### src/rtl/r_rom_link_arbiter_if.sv
// Requester handshake, byte-wide FIFO link and status signals of the ROM link arbiter.
// slave = arbiter view, master = requesters plus FIFO pair view.
interface r_rom_link_arbiter_if #(
  parameter int N_REQ = 2
);
  localparam int ID_W = $clog2(N_REQ);

  logic [N_REQ-1:0]    req_valid;
  logic [64*N_REQ-1:0] req_addr;
  logic [N_REQ-1:0]    req_ready;
  logic [N_REQ-1:0]    rsp_valid;
  logic [N_REQ-1:0]    rsp_ready;
  logic [63:0]         rsp_data;
  logic                cmd_full;
  logic                cmd_wr_en;
  logic [7:0]          cmd_din;
  logic                rsp_empty;
  logic                rsp_rd_en;
  logic [7:0]          rsp_dout;
  logic                busy;
  logic [ID_W-1:0]     grant_id;

  modport slave (
    input  req_valid, req_addr, rsp_ready, cmd_full, rsp_empty, rsp_dout,
    output req_ready, rsp_valid, rsp_data, cmd_wr_en, cmd_din, rsp_rd_en, busy, grant_id
  );

  modport master (
    output req_valid, req_addr, rsp_ready, cmd_full, rsp_empty, rsp_dout,
    input  req_ready, rsp_valid, rsp_data, cmd_wr_en, cmd_din, rsp_rd_en, busy, grant_id
  );
endinterface

### src/rtl/r_rom_link_arbiter.sv
// Round-robin arbiter sharing one byte-wide command/response FIFO pair between N_REQ
// requesters: 64-bit address out LSB-first as 8 bytes, 8 bytes back as one 64-bit word.
module r_rom_link_arbiter #(
  parameter int N_REQ = 2
) (
  input logic                 clk,
  input logic                 rst_n,
  r_rom_link_arbiter_if.slave bus
);
  localparam int ID_W = $clog2(N_REQ);

  typedef enum logic [1:0] {
    S_IDLE = 2'd0,
    S_CMD  = 2'd1,
    S_RSP  = 2'd2,
    S_DONE = 2'd3
  } state_t;

  state_t            r_state;
  state_t            w_state_nxt;
  logic [63:0]       r_buf;
  logic [2:0]        r_tx_cnt;
  logic [2:0]        r_rx_cnt;
  logic [3:0]        r_rd_cnt;
  logic              r_rd_pend;
  logic [ID_W-1:0]   r_rr_ptr;
  logic [ID_W-1:0]   r_grant_id;

  logic [ID_W-1:0]   w_grant;
  logic              w_any_req;
  logic [ID_W:0]     w_sum;
  logic [63:0]       w_addr_sel;
  logic [ID_W-1:0]   w_rr_nxt;
  logic              w_rsp_take;

  logic [N_REQ-1:0]  w_req_ready;
  logic [N_REQ-1:0]  w_rsp_valid;
  logic [63:0]       w_rsp_data;
  logic              w_cmd_wr;
  logic [7:0]        w_cmd_din;
  logic              w_rsp_rd;

  // Search rr_ptr, rr_ptr+1, ... downward so the smallest offset is written last and wins.
  always_comb begin
    w_grant   = '0;
    w_any_req = 1'b0;
    w_sum     = '0;
    for (int k = N_REQ - 1; k >= 0; k--) begin
      w_sum = {1'b0, r_rr_ptr} + (ID_W+1)'(k);
      if (w_sum >= (ID_W+1)'(N_REQ)) begin
        w_sum = w_sum - (ID_W+1)'(N_REQ);
      end
      if (bus.req_valid[w_sum[ID_W-1:0]]) begin
        w_grant   = w_sum[ID_W-1:0];
        w_any_req = 1'b1;
      end
    end
  end

  always_comb begin
    w_addr_sel = '0;
    for (int k = 0; k < N_REQ; k++) begin
      if (w_grant == ID_W'(k)) begin
        w_addr_sel = bus.req_addr[64*k +: 64];
      end
    end
  end

  assign w_rr_nxt   = (r_grant_id == ID_W'(N_REQ - 1)) ? '0 : r_grant_id + ID_W'(1);
  assign w_rsp_take = bus.rsp_ready[r_grant_id];

  always_comb begin
    w_state_nxt = r_state;
    w_req_ready = '0;
    w_rsp_valid = '0;
    w_rsp_data  = '0;
    w_cmd_wr    = 1'b0;
    w_cmd_din   = '0;
    w_rsp_rd    = 1'b0;
    case (r_state)
      S_IDLE: begin
        if (w_any_req) begin
          w_req_ready[w_grant] = 1'b1;
          w_state_nxt          = S_CMD;
        end
      end
      S_CMD: begin
        w_cmd_wr  = ~bus.cmd_full;
        w_cmd_din = r_buf[7:0];
        if (w_cmd_wr && (r_tx_cnt == 3'd7)) begin
          w_state_nxt = S_RSP;
        end
      end
      S_RSP: begin
        // Read data lags the strobe by one cycle, so reads are counted separately from captures.
        w_rsp_rd = ~bus.rsp_empty && (r_rd_cnt < 4'd8);
        if (r_rd_pend && (r_rx_cnt == 3'd7)) begin
          w_state_nxt = S_DONE;
        end
      end
      S_DONE: begin
        w_rsp_valid[r_grant_id] = 1'b1;
        w_rsp_data              = r_buf;
        if (w_rsp_take) begin
          w_state_nxt = S_IDLE;
        end
      end
      default: w_state_nxt = S_IDLE;
    endcase
  end

  always_ff @(posedge clk or negedge rst_n) begin
    if (!rst_n) begin
      r_state    <= S_IDLE;
      r_buf      <= '0;
      r_tx_cnt   <= '0;
      r_rx_cnt   <= '0;
      r_rd_cnt   <= '0;
      r_rd_pend  <= 1'b0;
      r_rr_ptr   <= '0;
      r_grant_id <= '0;
    end else begin
      r_state   <= w_state_nxt;
      r_rd_pend <= w_rsp_rd;
      case (r_state)
        S_IDLE: begin
          if (w_any_req) begin
            r_buf      <= w_addr_sel;
            r_grant_id <= w_grant;
            r_tx_cnt   <= '0;
            r_rx_cnt   <= '0;
            r_rd_cnt   <= '0;
          end
        end
        S_CMD: begin
          if (w_cmd_wr) begin
            r_buf    <= {8'h00, r_buf[63:8]};
            r_tx_cnt <= r_tx_cnt + 3'd1;
          end
        end
        S_RSP: begin
          if (w_rsp_rd) begin
            r_rd_cnt <= r_rd_cnt + 4'd1;
          end
          // Shifting in from the top leaves the first response byte in [7:0] after eight captures.
          if (r_rd_pend) begin
            r_buf    <= {bus.rsp_dout, r_buf[63:8]};
            r_rx_cnt <= r_rx_cnt + 3'd1;
          end
        end
        S_DONE: begin
          if (w_rsp_take) begin
            r_rr_ptr <= w_rr_nxt;
          end
        end
        default: ;
      endcase
    end
  end

  assign bus.req_ready = w_req_ready;
  assign bus.rsp_valid = w_rsp_valid;
  assign bus.rsp_data  = w_rsp_data;
  assign bus.cmd_wr_en = w_cmd_wr;
  assign bus.cmd_din   = w_cmd_din;
  assign bus.rsp_rd_en = w_rsp_rd;
  assign bus.busy      = (r_state != S_IDLE);
  assign bus.grant_id  = r_grant_id;

endmodule

### src/flat_wrapper.sv
// flat-port wrapper written by rule: the top's interface ports become plain ports
module r_rom_link_arbiter_flat 
#(
  parameter int N_REQ = 2
)
  (clk, rst_n, bus_req_valid, bus_req_addr, bus_rsp_ready, bus_cmd_full, bus_rsp_empty, bus_rsp_dout, bus_req_ready, bus_rsp_valid, bus_rsp_data, bus_cmd_wr_en, bus_cmd_din, bus_rsp_rd_en, bus_busy, bus_grant_id);
  r_rom_link_arbiter_if #(.N_REQ(N_REQ)) bus_i ();
  input logic clk;
  input logic rst_n;
  input wire logic [$bits(bus_i.req_valid)-1:0] bus_req_valid;
  input wire logic [$bits(bus_i.req_addr)-1:0] bus_req_addr;
  input wire logic [$bits(bus_i.rsp_ready)-1:0] bus_rsp_ready;
  input wire logic [$bits(bus_i.cmd_full)-1:0] bus_cmd_full;
  input wire logic [$bits(bus_i.rsp_empty)-1:0] bus_rsp_empty;
  input wire logic [$bits(bus_i.rsp_dout)-1:0] bus_rsp_dout;
  output wire logic [$bits(bus_i.req_ready)-1:0] bus_req_ready;
  output wire logic [$bits(bus_i.rsp_valid)-1:0] bus_rsp_valid;
  output wire logic [$bits(bus_i.rsp_data)-1:0] bus_rsp_data;
  output wire logic [$bits(bus_i.cmd_wr_en)-1:0] bus_cmd_wr_en;
  output wire logic [$bits(bus_i.cmd_din)-1:0] bus_cmd_din;
  output wire logic [$bits(bus_i.rsp_rd_en)-1:0] bus_rsp_rd_en;
  output wire logic [$bits(bus_i.busy)-1:0] bus_busy;
  output wire logic [$bits(bus_i.grant_id)-1:0] bus_grant_id;
  assign bus_i.req_valid = bus_req_valid;
  assign bus_i.req_addr = bus_req_addr;
  assign bus_i.rsp_ready = bus_rsp_ready;
  assign bus_i.cmd_full = bus_cmd_full;
  assign bus_i.rsp_empty = bus_rsp_empty;
  assign bus_i.rsp_dout = bus_rsp_dout;
  assign bus_req_ready = bus_i.req_ready;
  assign bus_rsp_valid = bus_i.rsp_valid;
  assign bus_rsp_data = bus_i.rsp_data;
  assign bus_cmd_wr_en = bus_i.cmd_wr_en;
  assign bus_cmd_din = bus_i.cmd_din;
  assign bus_rsp_rd_en = bus_i.rsp_rd_en;
  assign bus_busy = bus_i.busy;
  assign bus_grant_id = bus_i.grant_id;
  r_rom_link_arbiter #(.N_REQ(N_REQ)) u_core (.clk(clk), .rst_n(rst_n), .bus(bus_i));
endmodule
### config.mk
export PLATFORM = ihp-sg13g2
export DESIGN_NAME = r_rom_link_arbiter_flat
export DESIGN_NICKNAME = d
export VERILOG_FILES = /design/src/rtl/r_rom_link_arbiter_if.sv /design/src/rtl/r_rom_link_arbiter.sv /design/src/flat_wrapper.sv
export SDC_FILE = /design/constraint.sdc
export NUM_CORES = 1
export LEC_CHECK = 0
export CORE_UTILIZATION = 50
export CTS_CLUSTER_SIZE = 5
export DETAILED_ROUTE_END_ITERATION = 8
export DONT_BUFFER_PORTS = 1
export PLACE_DENSITY = 0.67
export SYNTH_ARGS = -nofsm -noshare
export SYNTH_HDL_FRONTEND = slang
export SYNTH_SLANG_ARGS = --single-unit
### constraint.sdc
create_clock -name clk -period 1.46 [get_ports clk]
set_input_delay 0.146 -clock clk [delete_from_list [all_inputs] [get_ports clk]]
set_output_delay 0.146 -clock clk [all_outputs]
set_load 0.02 [all_outputs]
# Word-level counts from Yosys, hierarchy flattened
# Cells that the tools add are included.
# word_totals
regBits,79
out_inout_bits,80
# classes
magnitude_cmp,9
reduce_logical,17
eq_ne,12
bitwise,2
addsub,7
n_mux,42
# ops
operator,count
64-bit two-way mux,5
64-bit case mux with 3 select lines,1
1-bit two-way mux,17
2-bit two-way mux,7
2-bit by 1-bit inequality test with 1-bit output (second input constant),6
3-bit case mux with 2 select lines,2
3-bit two-way mux,3
3-bit AND reduction,3
1-bit by 2-bit less-than comparator with 1-bit output (second input constant),4
4-bit two-way mux,2
8-bit two-way mux,1
2-bit case mux with 4 select lines,1
4-bit case mux with 2 select lines,1
4-bit AND reduction,2
3-bit by 1-bit adder with 3-bit output (second input constant),2
3-bit equality test (second input constant),2
2-bit nonzero test,3
1-bit logical AND,5
4-bit by 1-bit adder with 4-bit output (second input constant),1
2-bit equality test (second input constant),2
4-bit less-than comparator (second input constant),1
2-bit AND reduction,2
3-bit nonzero test,1
1-bit by 1-bit adder with 2-bit output (second input constant),1
other kinds (10),14

# Longest topological paths before layout
# Gate-level depths: netlist (run 1).
# depth
depth_word,13
mapped_depth,8
depth_no_buf,4

# Worst setup path after synthesis (run 1)
# Ideal clock, no wire load.
# synth_timing
kind,register to register
start,reg u_core.r_state[1]
end,reg u_core.r_buf[17]
setup_slack_ns,0.423
arrival_time_ns,0.915
synth_period_minus_slack_ns,1.037
path_stages_with_launch,8
setup_ns,0.122
path_cell_list,dfrbpq_1 -> or3_1 -> nand3_1 -> buf_4 -> and2_2 -> buf_16 -> buf_16 -> mux2_1
# synth_between
elab_chain_len,4
# synth_rtl
element,line,text
from (decl),r_rom_link_arbiter.sv:19,state_t r_state;
from (signal assigned),r_rom_link_arbiter.sv:123,r_state <= w_state_nxt;
2-bit by 1-bit equality test with 1-bit output,"r_rom_link_arbiter.sv:80, r_rom_link_arbiter.sv:125",
1-bit two-way mux,r_rom_link_arbiter.sv:80,case (r_state)
2-bit inequality test (no line),n/a,
4-bit AND reduction (no line),n/a,
to (signal assigned),r_rom_link_arbiter.sv:128,r_buf <= w_addr_sel;
to (signal assigned),r_rom_link_arbiter.sv:137,"r_buf <= {8'h00, r_buf[63:8]};"
to (signal assigned),r_rom_link_arbiter.sv:147,"r_buf <= {bus.rsp_dout, r_buf[63:8]};"
to (decl),r_rom_link_arbiter.sv:21,logic [63:0] r_buf;
# Several ways; a longest one is shown, not always the timed one.
# A chain may end at the register's enable or synchronous reset.

# Final worst setup path (run 1)
# layout_timing
start,reg u_core.r_state[1]
end,out bus_rsp_valid[0]
# layout_between
elab_chain_len,2
# layout_rtl
element,line,text
2-bit equality test,r_rom_link_arbiter.sv:80,
2-bit two-way mux,r_rom_link_arbiter.sv:80,
to (decl),flat_wrapper.sv:17,output wire logic [$bits(bus_i.rsp_valid)-1:0] bus_rsp_valid;
# No other way between the ends.

==> results of run 1 <==
## cells in the mapped netlist
| master | instances | area share (%) |
|---|---|---|
| dfrbpq_1 | 79 | 38 |
| nor4_1 | 1 | 0.11 |
| and2_1 | 132 | 12 |
| buf_2 | 31 | 2.8 |
| xor2_1 | 3 | 0.43 |
| a21oi_1 | 72 | 6.5 |
| o21ai_1 | 82 | 7.4 |
| buf_8 | 8 | 1.9 |
| buf_1 | 15 | 1.1 |
| a22oi_1 | 57 | 6.1 |
| nor2b_2 | 1 | 0.13 |
| a21o_1 | 3 | 0.38 |
| nand4_1 | 3 | 0.32 |
| buf_16 | 7 | 3.1 |
| and2_2 | 1 | 0.11 |
| mux2_1 | 66 | 12 |
| nand3_1 | 7 | 0.63 |
| nand2_1 | 14 | 1.0 |
| buf_4 | 1 | 0.14 |
| nor2_1 | 5 | 0.36 |
| nand2b_1 | 11 | 0.99 |
| nor3_1 | 1 | 0.090 |
| xnor2_1 | 1 | 0.14 |
| inv_1 | 64 | 3.4 |
| or3_1 | 2 | 0.25 |
| nand2b_2 | 1 | 0.14 |
| or2_1 | 1 | 0.090 |
| nor2b_1 | 4 | 0.36 |
## layer usage
layer   track usage, %  up-vias  routed length [um]
Metal5               0        -                   1
Metal1               -     2465                   -
Metal4         0.08668        2                 942
Metal3           16.32      166               11100
Metal2           24.60     2282               11790
## timing repair
action	CTS	global route
resized for setup	0	1
hold buffers	6	1
setup buffers	0	0
hold endpoints to repair	4	1
setup endpoints to repair	0	1
## registers in the layout, summed over array words and instances, names as in the netlist
signal               cells
u_core.bus.grant_id      1
u_core.r_buf            64
u_core.r_rd_cnt          4
u_core.r_rd_pend         1
u_core.r_rr_ptr          1
u_core.r_rx_cnt          3
u_core.r_state           2
u_core.r_tx_cnt          3
## critical path, stage by stage (launching register included)
cell and delay (ns):
dfrbpq_1 0.26, and2_1 0.13, buf_2 0.14, buf_1 0.13, nor2b_1 0.14, buf_2 0.13
## per-stage QoR
step                util, %  instances
global route          54.67        730
finish                54.67        730
floorplan                 -        673
detailed placement    50.26        705
global placement      50.26        705
CTS                   54.57        729
## cell families after synthesis
family	Yosys count	share of synthesized area, %
compound gates	214	20.34
simple gates	184	16.44
buf+inv	126	12.47
flops	79	38.32
mux	66	11.86
xor+xnor	4	0.5749
## where the power goes
part           internal, mW  total [mW]  switching, mW
clock                  1.64        2.33          0.689
combinational          1.65        3.26           1.60
sequential             4.25        4.77          0.514
## final cells by class
type / instances / area, um2
multi-input combinational: 468 / 4975
clock inverter: 1 / 5.443
clock buffer: 17 / 749.3
fill: 1103 / 8978
inverter: 64 / 348.4
sequential: 79 / 3870
timing repair buffer: 101 / 878.2
## worst max path at each step
stage	start	endpoint	slack, ns	cells past startpoint
after CTS	u_core.r_state[1]	bus_req_ready[0]	0.04	4
after detailed placement	u_core.r_state[1]	u_core.r_buf[6]	0.20	7
after global placement	u_core.r_state[1]	u_core.r_buf[9]	0.24	7
after global routing	u_core.r_state[1]	bus_rsp_valid[0]	0.003	5
final	u_core.r_state[1]	bus_rsp_valid[0]	0.1	5
after floorplan	u_core.r_state[1]	u_core.r_buf[17]	0.42	7
==> flow_summary.toml, run 1 <==
[route]
drtPass1Iterations = 5
vias_per_cell = 6.733
antenna_left = 0
wire_per_inst_um = 32.66
vias = 4915
drt_first_iter_violations = 348
drc = 0
drt-total-wl_um = 23840

[placed_design]
place_ws_ns = 0.1981
place_area_mm2 = 0.009954
portBuffers = 0
hpwl_um = 19030
gp_congestion = 0.5658

[clocking]
clk_pin_slew_ns = 0.03
cts_tree = "done"
clock-root-buffer = "buf_8"
clock-sinks = 79
cts_buffers = 17
clk-insertion-delay-late_ns = 0.29
h-tree-depth = 4
clk_path_buf_depth = 2

[global_routing]
grt_overflow_total = 0
antenna_found_initial = 0
grt_pass1_vias = 4930
grt_max_degree = 78
grtUsageTotal_pct = 10.04
grt_first_pass_wirelength_um = 35500

[sta]
finalHoldViolCount = 73
rsz0062_at_grt = "false"
finalMaxSlewViolations = 0
setup_viol = 0
period_share_pct = 93.21
tightest_slew_ns = 0.3485
hold-worst-slack_ns = -0.02637
fin_skew_ns = 0.002421
max-slew-margin-rel_pct = 86.10
drv_fanout = 1
layout_min_cycle_time_ns = 1.361
worst_slack_ns = 0.09909
fmax_ghz = 0.7348
tns_ns = 0

[layout]
design_area_mm2 = 0.01083
drive_above_1_share_pct = 5.616
final_common_cell = "and2_1"
num_antenna_cells = 0
layout.cells.most_common_list = "132 x and2_1, 82 x o21ai_1, 79 x dfrbpq_1"
final_nets = 875
area_growth_pct = 7.185

[critical_path]
critPathKind = "reg -> out"
regToRegSetupSlack_ns = 0.14
crit_fanout = 8
arrival_ns = 1.21
r2r_start = "u_core.r_state[1]"
reg2reg_depth = 6
crit_required_ns = 1.31
endpoint_kind = "output pin"
r2r_end = "u_core.r_rr_ptr"
worst_setup_path_start_kind = "flip-flop"

[pwr]
vdd_drop_max_v = 0.01752
p_total_mw = 10.35
power_per_cell_area_mw_per_mm2 = 956.1
power_leakage_nw = 628.2

[floorplan]
fp.dieH_um = 177.1
coreArea_mm2 = 0.01980
rows = 37
die-area_mm2 = 0.03138
taps = 0
start_util_pct = 51.00
boundaryPins = 224
die_w_um = 177.1

[synth]
synth-seq-area-share_pct = 38.32
synth_cells = 673
syn_area_per_cell_um2 = 15.01
ys_ff_latch = 79
syn_nets = 817
syn_area_mm2 = 0.01010
ys_warn_count = 1
synth_cell_types = 28

[min_path]
min_path_type = "in -> async"

[outcome]
outcome = "finished with violations"
violations = "hold timing, fanout limit"

[run]
cap_violations = 0
No activity file was read; power rests on OpenSTA's default activity.
==> run 2: changes to the inputs <==
Settings changed: PLACE_DENSITY 0.67 to 0.79.
Clock period 1.46 ns to 1.69 ns, I/O delays scaled along.
==> run 2 against run 1 <==
  * The run still ends with hold timing, fanout limit unresolved
  * Count of clock-buffer cells in the layout did not move
  * Sequential cell count is the same
  * Die area is the same
  * Wire length up 4.5%
  * Sequential share of layout area rose by 0.42 points
  * Combinational power fell by 13%
  * Sequential power is 14% lower
  * Non-clock buffer count is 12 lower
  * Global-route usage increased by 0.45 points
  * Clock power shrank 13%
  * Via count is 1.2% higher
  * Power shrank 13%
  * Largest power group unchanged
==> flow_summary.toml, run 2 (same netlist as run 1, synthesis figures left out) <==
[layout]
final_common_cell = "and2_1"
reg_top3 = "u_core.r_buf x64, u_core.r_rd_cnt x4"
num_antenna_cells = 0
area_growth_pct = 5.928
drive_above_1_share_pct = 4.318
largest_register = "u_core.r_buf"
largest_reg_flops = 64
final_nets = 863
layout.cells.most_common_list = "132 x and2_1, 82 x o21ai_1, 79 x dfrbpq_1"

[floorplan]
rows = 37
start_util_pct = 51.00
coreArea_mm2 = 0.01980
boundaryPins = 224
taps = 0
die_w_um = 177.1
fp.dieH_um = 177.1
die-area_mm2 = 0.03138

[clocking]
cts_setup_buffers = 0
h-tree-depth = 4
clock-sinks = 79
cts_buffers = 17
cts_tree = "done"
clk-insertion-delay-late_ns = 0.30
clock-root-buffer = "buf_8"
clk_pin_slew_ns = 0.03
clk_path_buf_depth = 2

[route]
drt_first_iter_violations = 405
wire_per_inst_um = 34.69
drc = 0
drtPass1Iterations = 4
vias = 4975
antenna_left = 0
vias_per_cell = 6.929
drt-total-wl_um = 24910

[placed_design]
place_ws_ns = 0.2624
portBuffers = 0
hpwl_um = 20020
gp_congestion = 0.5931

[critical_path]
r2r_end = "u_core.r_buf[29]"
crit_required_ns = 1.52
crit_path_start = "u_core.r_state[1]"
reg2reg_depth = 7
cp-endpoint = "bus_rsp_data[27]"
critPathKind = "reg -> out"
worst_setup_path_start_kind = "flip-flop"
crit_fanout = 8
r2r_start = "u_core.r_state[0]"
regToRegSetupSlack_ns = 0.24
arrival_ns = 1.39
endpoint_kind = "output pin"

[global_routing]
grtUsageTotal_pct = 10.49
antenna_found_initial = 0
grt_first_pass_wirelength_um = 36590
grt_pass1_vias = 4944
grt_overflow_total = 0
grt_max_degree = 80

[pwr]
switching_share_pct = 27.81
p_seq_share_pct = 46.0
power_leakage_nw = 639.3
p_int_mw = 6.469
p_total_mw = 8.961
power_per_cell_area_mw_per_mm2 = 837.5
p_sw_mw = 2.492
power_frac_comb_pct = 31.5
vdd_drop_max_v = 0.01698
p_clk_share_pct = 22.5

[outcome]
violations = "hold timing, fanout limit"
outcome = "finished with violations"

[sta]
finalMaxSlewViolations = 0
max-slew-margin-rel_pct = 84.23
finalHoldViolCount = 12
drv_fanout = 1
hold-worst-slack_ns = -0.01465
rsz0062_at_grt = "false"
layout_min_cycle_time_ns = 1.555
fin_skew_ns = 0.004626
tns_ns = 0
setup_viol = 0
fmax_ghz = 0.6430
tightest_slew_ns = 0.3953
worst_slack_ns = 0.1349
period_share_pct = 92.02

[min_path]
min_path_type = "in -> async"

[run]
cap_violations = 0
run 2: cell count changes in the layout (fill, tap and decap cells not counted):
cell and change:
buf_1 -2, buf_2 -7, buf_4 -2, dlygate4sd3_1 -1, nor2_1 +1, nor2_2 -1
run 2: power groups by stage:
stage	clock network [mW]	logic (mW)	registers, mW
floorplan	0	2.58	3.94
global placement	0	2.68	4.11
detailed placement	0	2.80	4.14
CTS	2.04	2.81	4.12
global route	2.12	3.09	4.19
finish	2.02	2.82	4.12
run 2: layout make-up:
cell class	instances	area, um2
sequential	79	3870
clock inverter	1	5.443
fill	1099	9105
multi-input combinational	468	4971
clock buffer	17	749.3
inverter	64	348.4
timing repair buffer	89	754.8
run 2: routing by layer:
metal	up-vias	global-route usage (%)	wire length, um
Metal1	2433	-	-
Metal2	2360	26.81	12720
Metal3	182	16.05	11180
Metal4	0	0.2889	1012
Metal5	-	0	0
run 2: worst min path at each step:
stage	startpoint	end	slack, ns
3_5_place_dp	u_core.r_tx_cnt[0]	u_core.r_tx_cnt[0]	0.29
6_report	rst_n	u_core.r_buf[53]	-0.01
5_1_grt	rst_n	u_core.r_buf[53]	0.01
2_1_floorplan	rst_n	u_core.bus.grant_id	0.27
4_1_cts	rst_n	u_core.r_buf[58]	0.0004
3_3_place_gp	u_core.r_tx_cnt[0]	u_core.r_tx_cnt[0]	0.29
run 2: critical path, stage by stage, from the launching register on:
cell and delay (ns):
dfrbpq_1 0.27, and2_1 0.23, buf_1 0.20, buf_1 0.20, and2_1 0.20
run 2: repair_timing:
| item | in CTS | in global routing |
|---|---|---|
| gates resized for setup | 0 | 0 |
| hold endpoints to repair | 3 | 2 |
| hold buffers | 4 | 2 |
run 2: stage by stage:
stage / instance area [um2] / hold slack (ns) / utilization, % / instances
finish: 10700 / -0.01465 / 54.03 / 718
global route: 10700 / 0.009800 / 54.03 / 718
CTS: 10670 / 0.0004331 / 53.86 / 716
detailed placement: 9847 / 0.2861 / 49.72 / 694
global placement: 9832 / 0.2869 / 49.65 / 692
floorplan: 10100 / 0.2660 / - / 673
==> run 3: changes to the inputs <==
Settings changed: CORE_ASPECT_RATIO set to 1.75, CTS_CLUSTER_DIAMETER set to 80.
Clock period 1.69 ns to 1.8 ns, I/O delays scaled along.
==> run 3 against run 2 <==
  * The flow finishes with violations (fanout limit)
  * Sequential share of layout area up 0.23 points
  * Count of clock-buffer cells in the layout unchanged
  * Worst hold slack better by 0.015 ns
  * Via count is 2.0% higher
  * Largest cell class unchanged
==> flow_summary.toml, run 3 (same netlist as run 1, synthesis figures left out) <==
[layout]
largest_register = "u_core.r_buf"
final_nets = 862
nFillCells = 1128
layout.cells.most_common_list = "132 x and2_1, 82 x o21ai_1, 79 x dfrbpq_1"
final_util_pct = 53.62
reg_top3 = "u_core.r_buf x64, u_core.r_rd_cnt x4"
num_antenna_cells = 0
fin_cells = 717
largest_reg_flops = 64
final_common_cell = "and2_1"
design_area_mm2 = 0.01063
final-seq-area_mm2 = 0.003870
multi_input_area_mm2 = 0.004971
drive_above_1_share_pct = 3.905
area_growth_pct = 5.245

[placed_design]
portBuffers = 0
hpwl_um = 19760
place_area_mm2 = 0.009843
place_ws_ns = 0.3624
gp_congestion = 0.5710
placedCellCount = 697

[pwr]
vdd_drop_max_v = 0.009826
power_per_cell_area_mw_per_mm2 = 788.1
power_leakage_nw = 635.7
p_total_mw = 8.378

[sta]
rsz0062_at_grt = "false"
setup_viol = 0
drv_fanout = 1
tightest_slew_ns = 0.3455
worst_slack_ns = 0.1475
layout_min_cycle_time_ns = 1.652
tns_ns = 0
finalMaxSlewViolations = 0
period_share_pct = 91.80
fmax_ghz = 0.6052
fin_skew_ns = 0.006809
finalHoldViolCount = 0
max-slew-margin-rel_pct = 86.22
hold-worst-slack_ns = 0.0006375

[clocking]
h-tree-depth = 4
clock-sinks = 79
cts_buffers = 17
clk_path_buf_depth = 2
clk_pin_slew_ns = 0.03
clock-root-buffer = "buf_8"
cts_tree = "done"
clk-insertion-delay-late_ns = 0.30
cts_setup_buffers = 0

[global_routing]
antenna_found_initial = 0
grt_pass1_vias = 4863
grt_overflow_total = 0
grt_first_pass_wirelength_um = 35630
grt_max_degree = 80
grtUsageTotal_pct = 10.23

[critical_path]
crit_required_ns = 1.62
crit_fanout = 8
arrival_ns = 1.47
regToRegSetupSlack_ns = 0.33
r2r_end = "u_core.r_buf[3]"
reg2reg_depth = 8
endpoint_kind = "output pin"
critPathKind = "reg -> out"
worst_setup_path_start_kind = "flip-flop"
r2r_start = "u_core.r_state[1]"

[route]
vias_per_cell = 7.078
top_layer_used = "Metal5"
wl_metal4_um = 1910
drt-total-wl_um = 24430
wire_per_inst_um = 34.08
antenna_left = 0
drt_first_iter_violations = 317
drc = 0
wl_metal2_um = 12080
drtPass1Iterations = 5
vias = 5075
wl_metal3_um = 10440

[floorplan]
taps = 0
rows = 49
start_util_pct = 50.95
boundaryPins = 224
die-area_mm2 = 0.03177
coreArea_mm2 = 0.01983
die_w_um = 142.4
fp.dieH_um = 223.0

[outcome]
outcome = "finished with violations"
violations = "fanout limit"

[min_path]
min_path_type = "in -> async"

[run]
cap_violations = 0
run 3: changes by cell type in the layout (fill, tap and decap cells not counted), sizes merged:
cell and delta:
dlygate4sd3 -4, buf +3
run 3: worst max path at each step:
stage / from / end / depth (start not counted)
6_report: u_core.r_state[1] / bus_rsp_data[30] / 4
2_1_floorplan: bus_req_valid[1] / u_core.r_buf[17] / 8
5_1_grt: u_core.r_state[1] / bus_rsp_data[31] / 4
3_3_place_gp: u_core.r_state[1] / u_core.r_buf[31] / 7
3_5_place_dp: u_core.r_state[1] / u_core.r_buf[4] / 8
4_1_cts: u_core.r_state[1] / bus_rsp_data[27] / 4
run 3: cell type report:
cell class	instances	share of cell area [%]
Clock buffer	17	7.049
Clock inverter	1	0.05120
Inverter	64	3.277
Multi-Input combinational cell	468	46.77
Sequential cell	79	36.41
Timing Repair Buffer	88	6.452
run 3: timing repair:
| action | in CTS | in global routing |
|---|---|---|
| hold buffers | 0 | 2 |
| endpoints found under the hold margin | 0 | 2 |
| gates resized for setup | 0 | 0 |
run 3: critical path, stage by stage, from the launching register on:
cell	delay (ns)
dfrbpq_1	0.25
and2_1	0.29
buf_1	0.24
buf_1	0.20
and2_1	0.19
run 3: routing by layer:
metal   track usage (%)  vias to the layer above
Metal1                -                     2435
Metal2            26.40                     2362
Metal3            14.93                      275
Metal4           0.8804                        3
Metal5                0                        -
run 3: report_power, final:
part           internal [mW]  switching, mW  total [mW]
registers               3.45          0.415        3.86
clock network           1.33          0.552        1.88
logic                   1.30           1.33        2.63
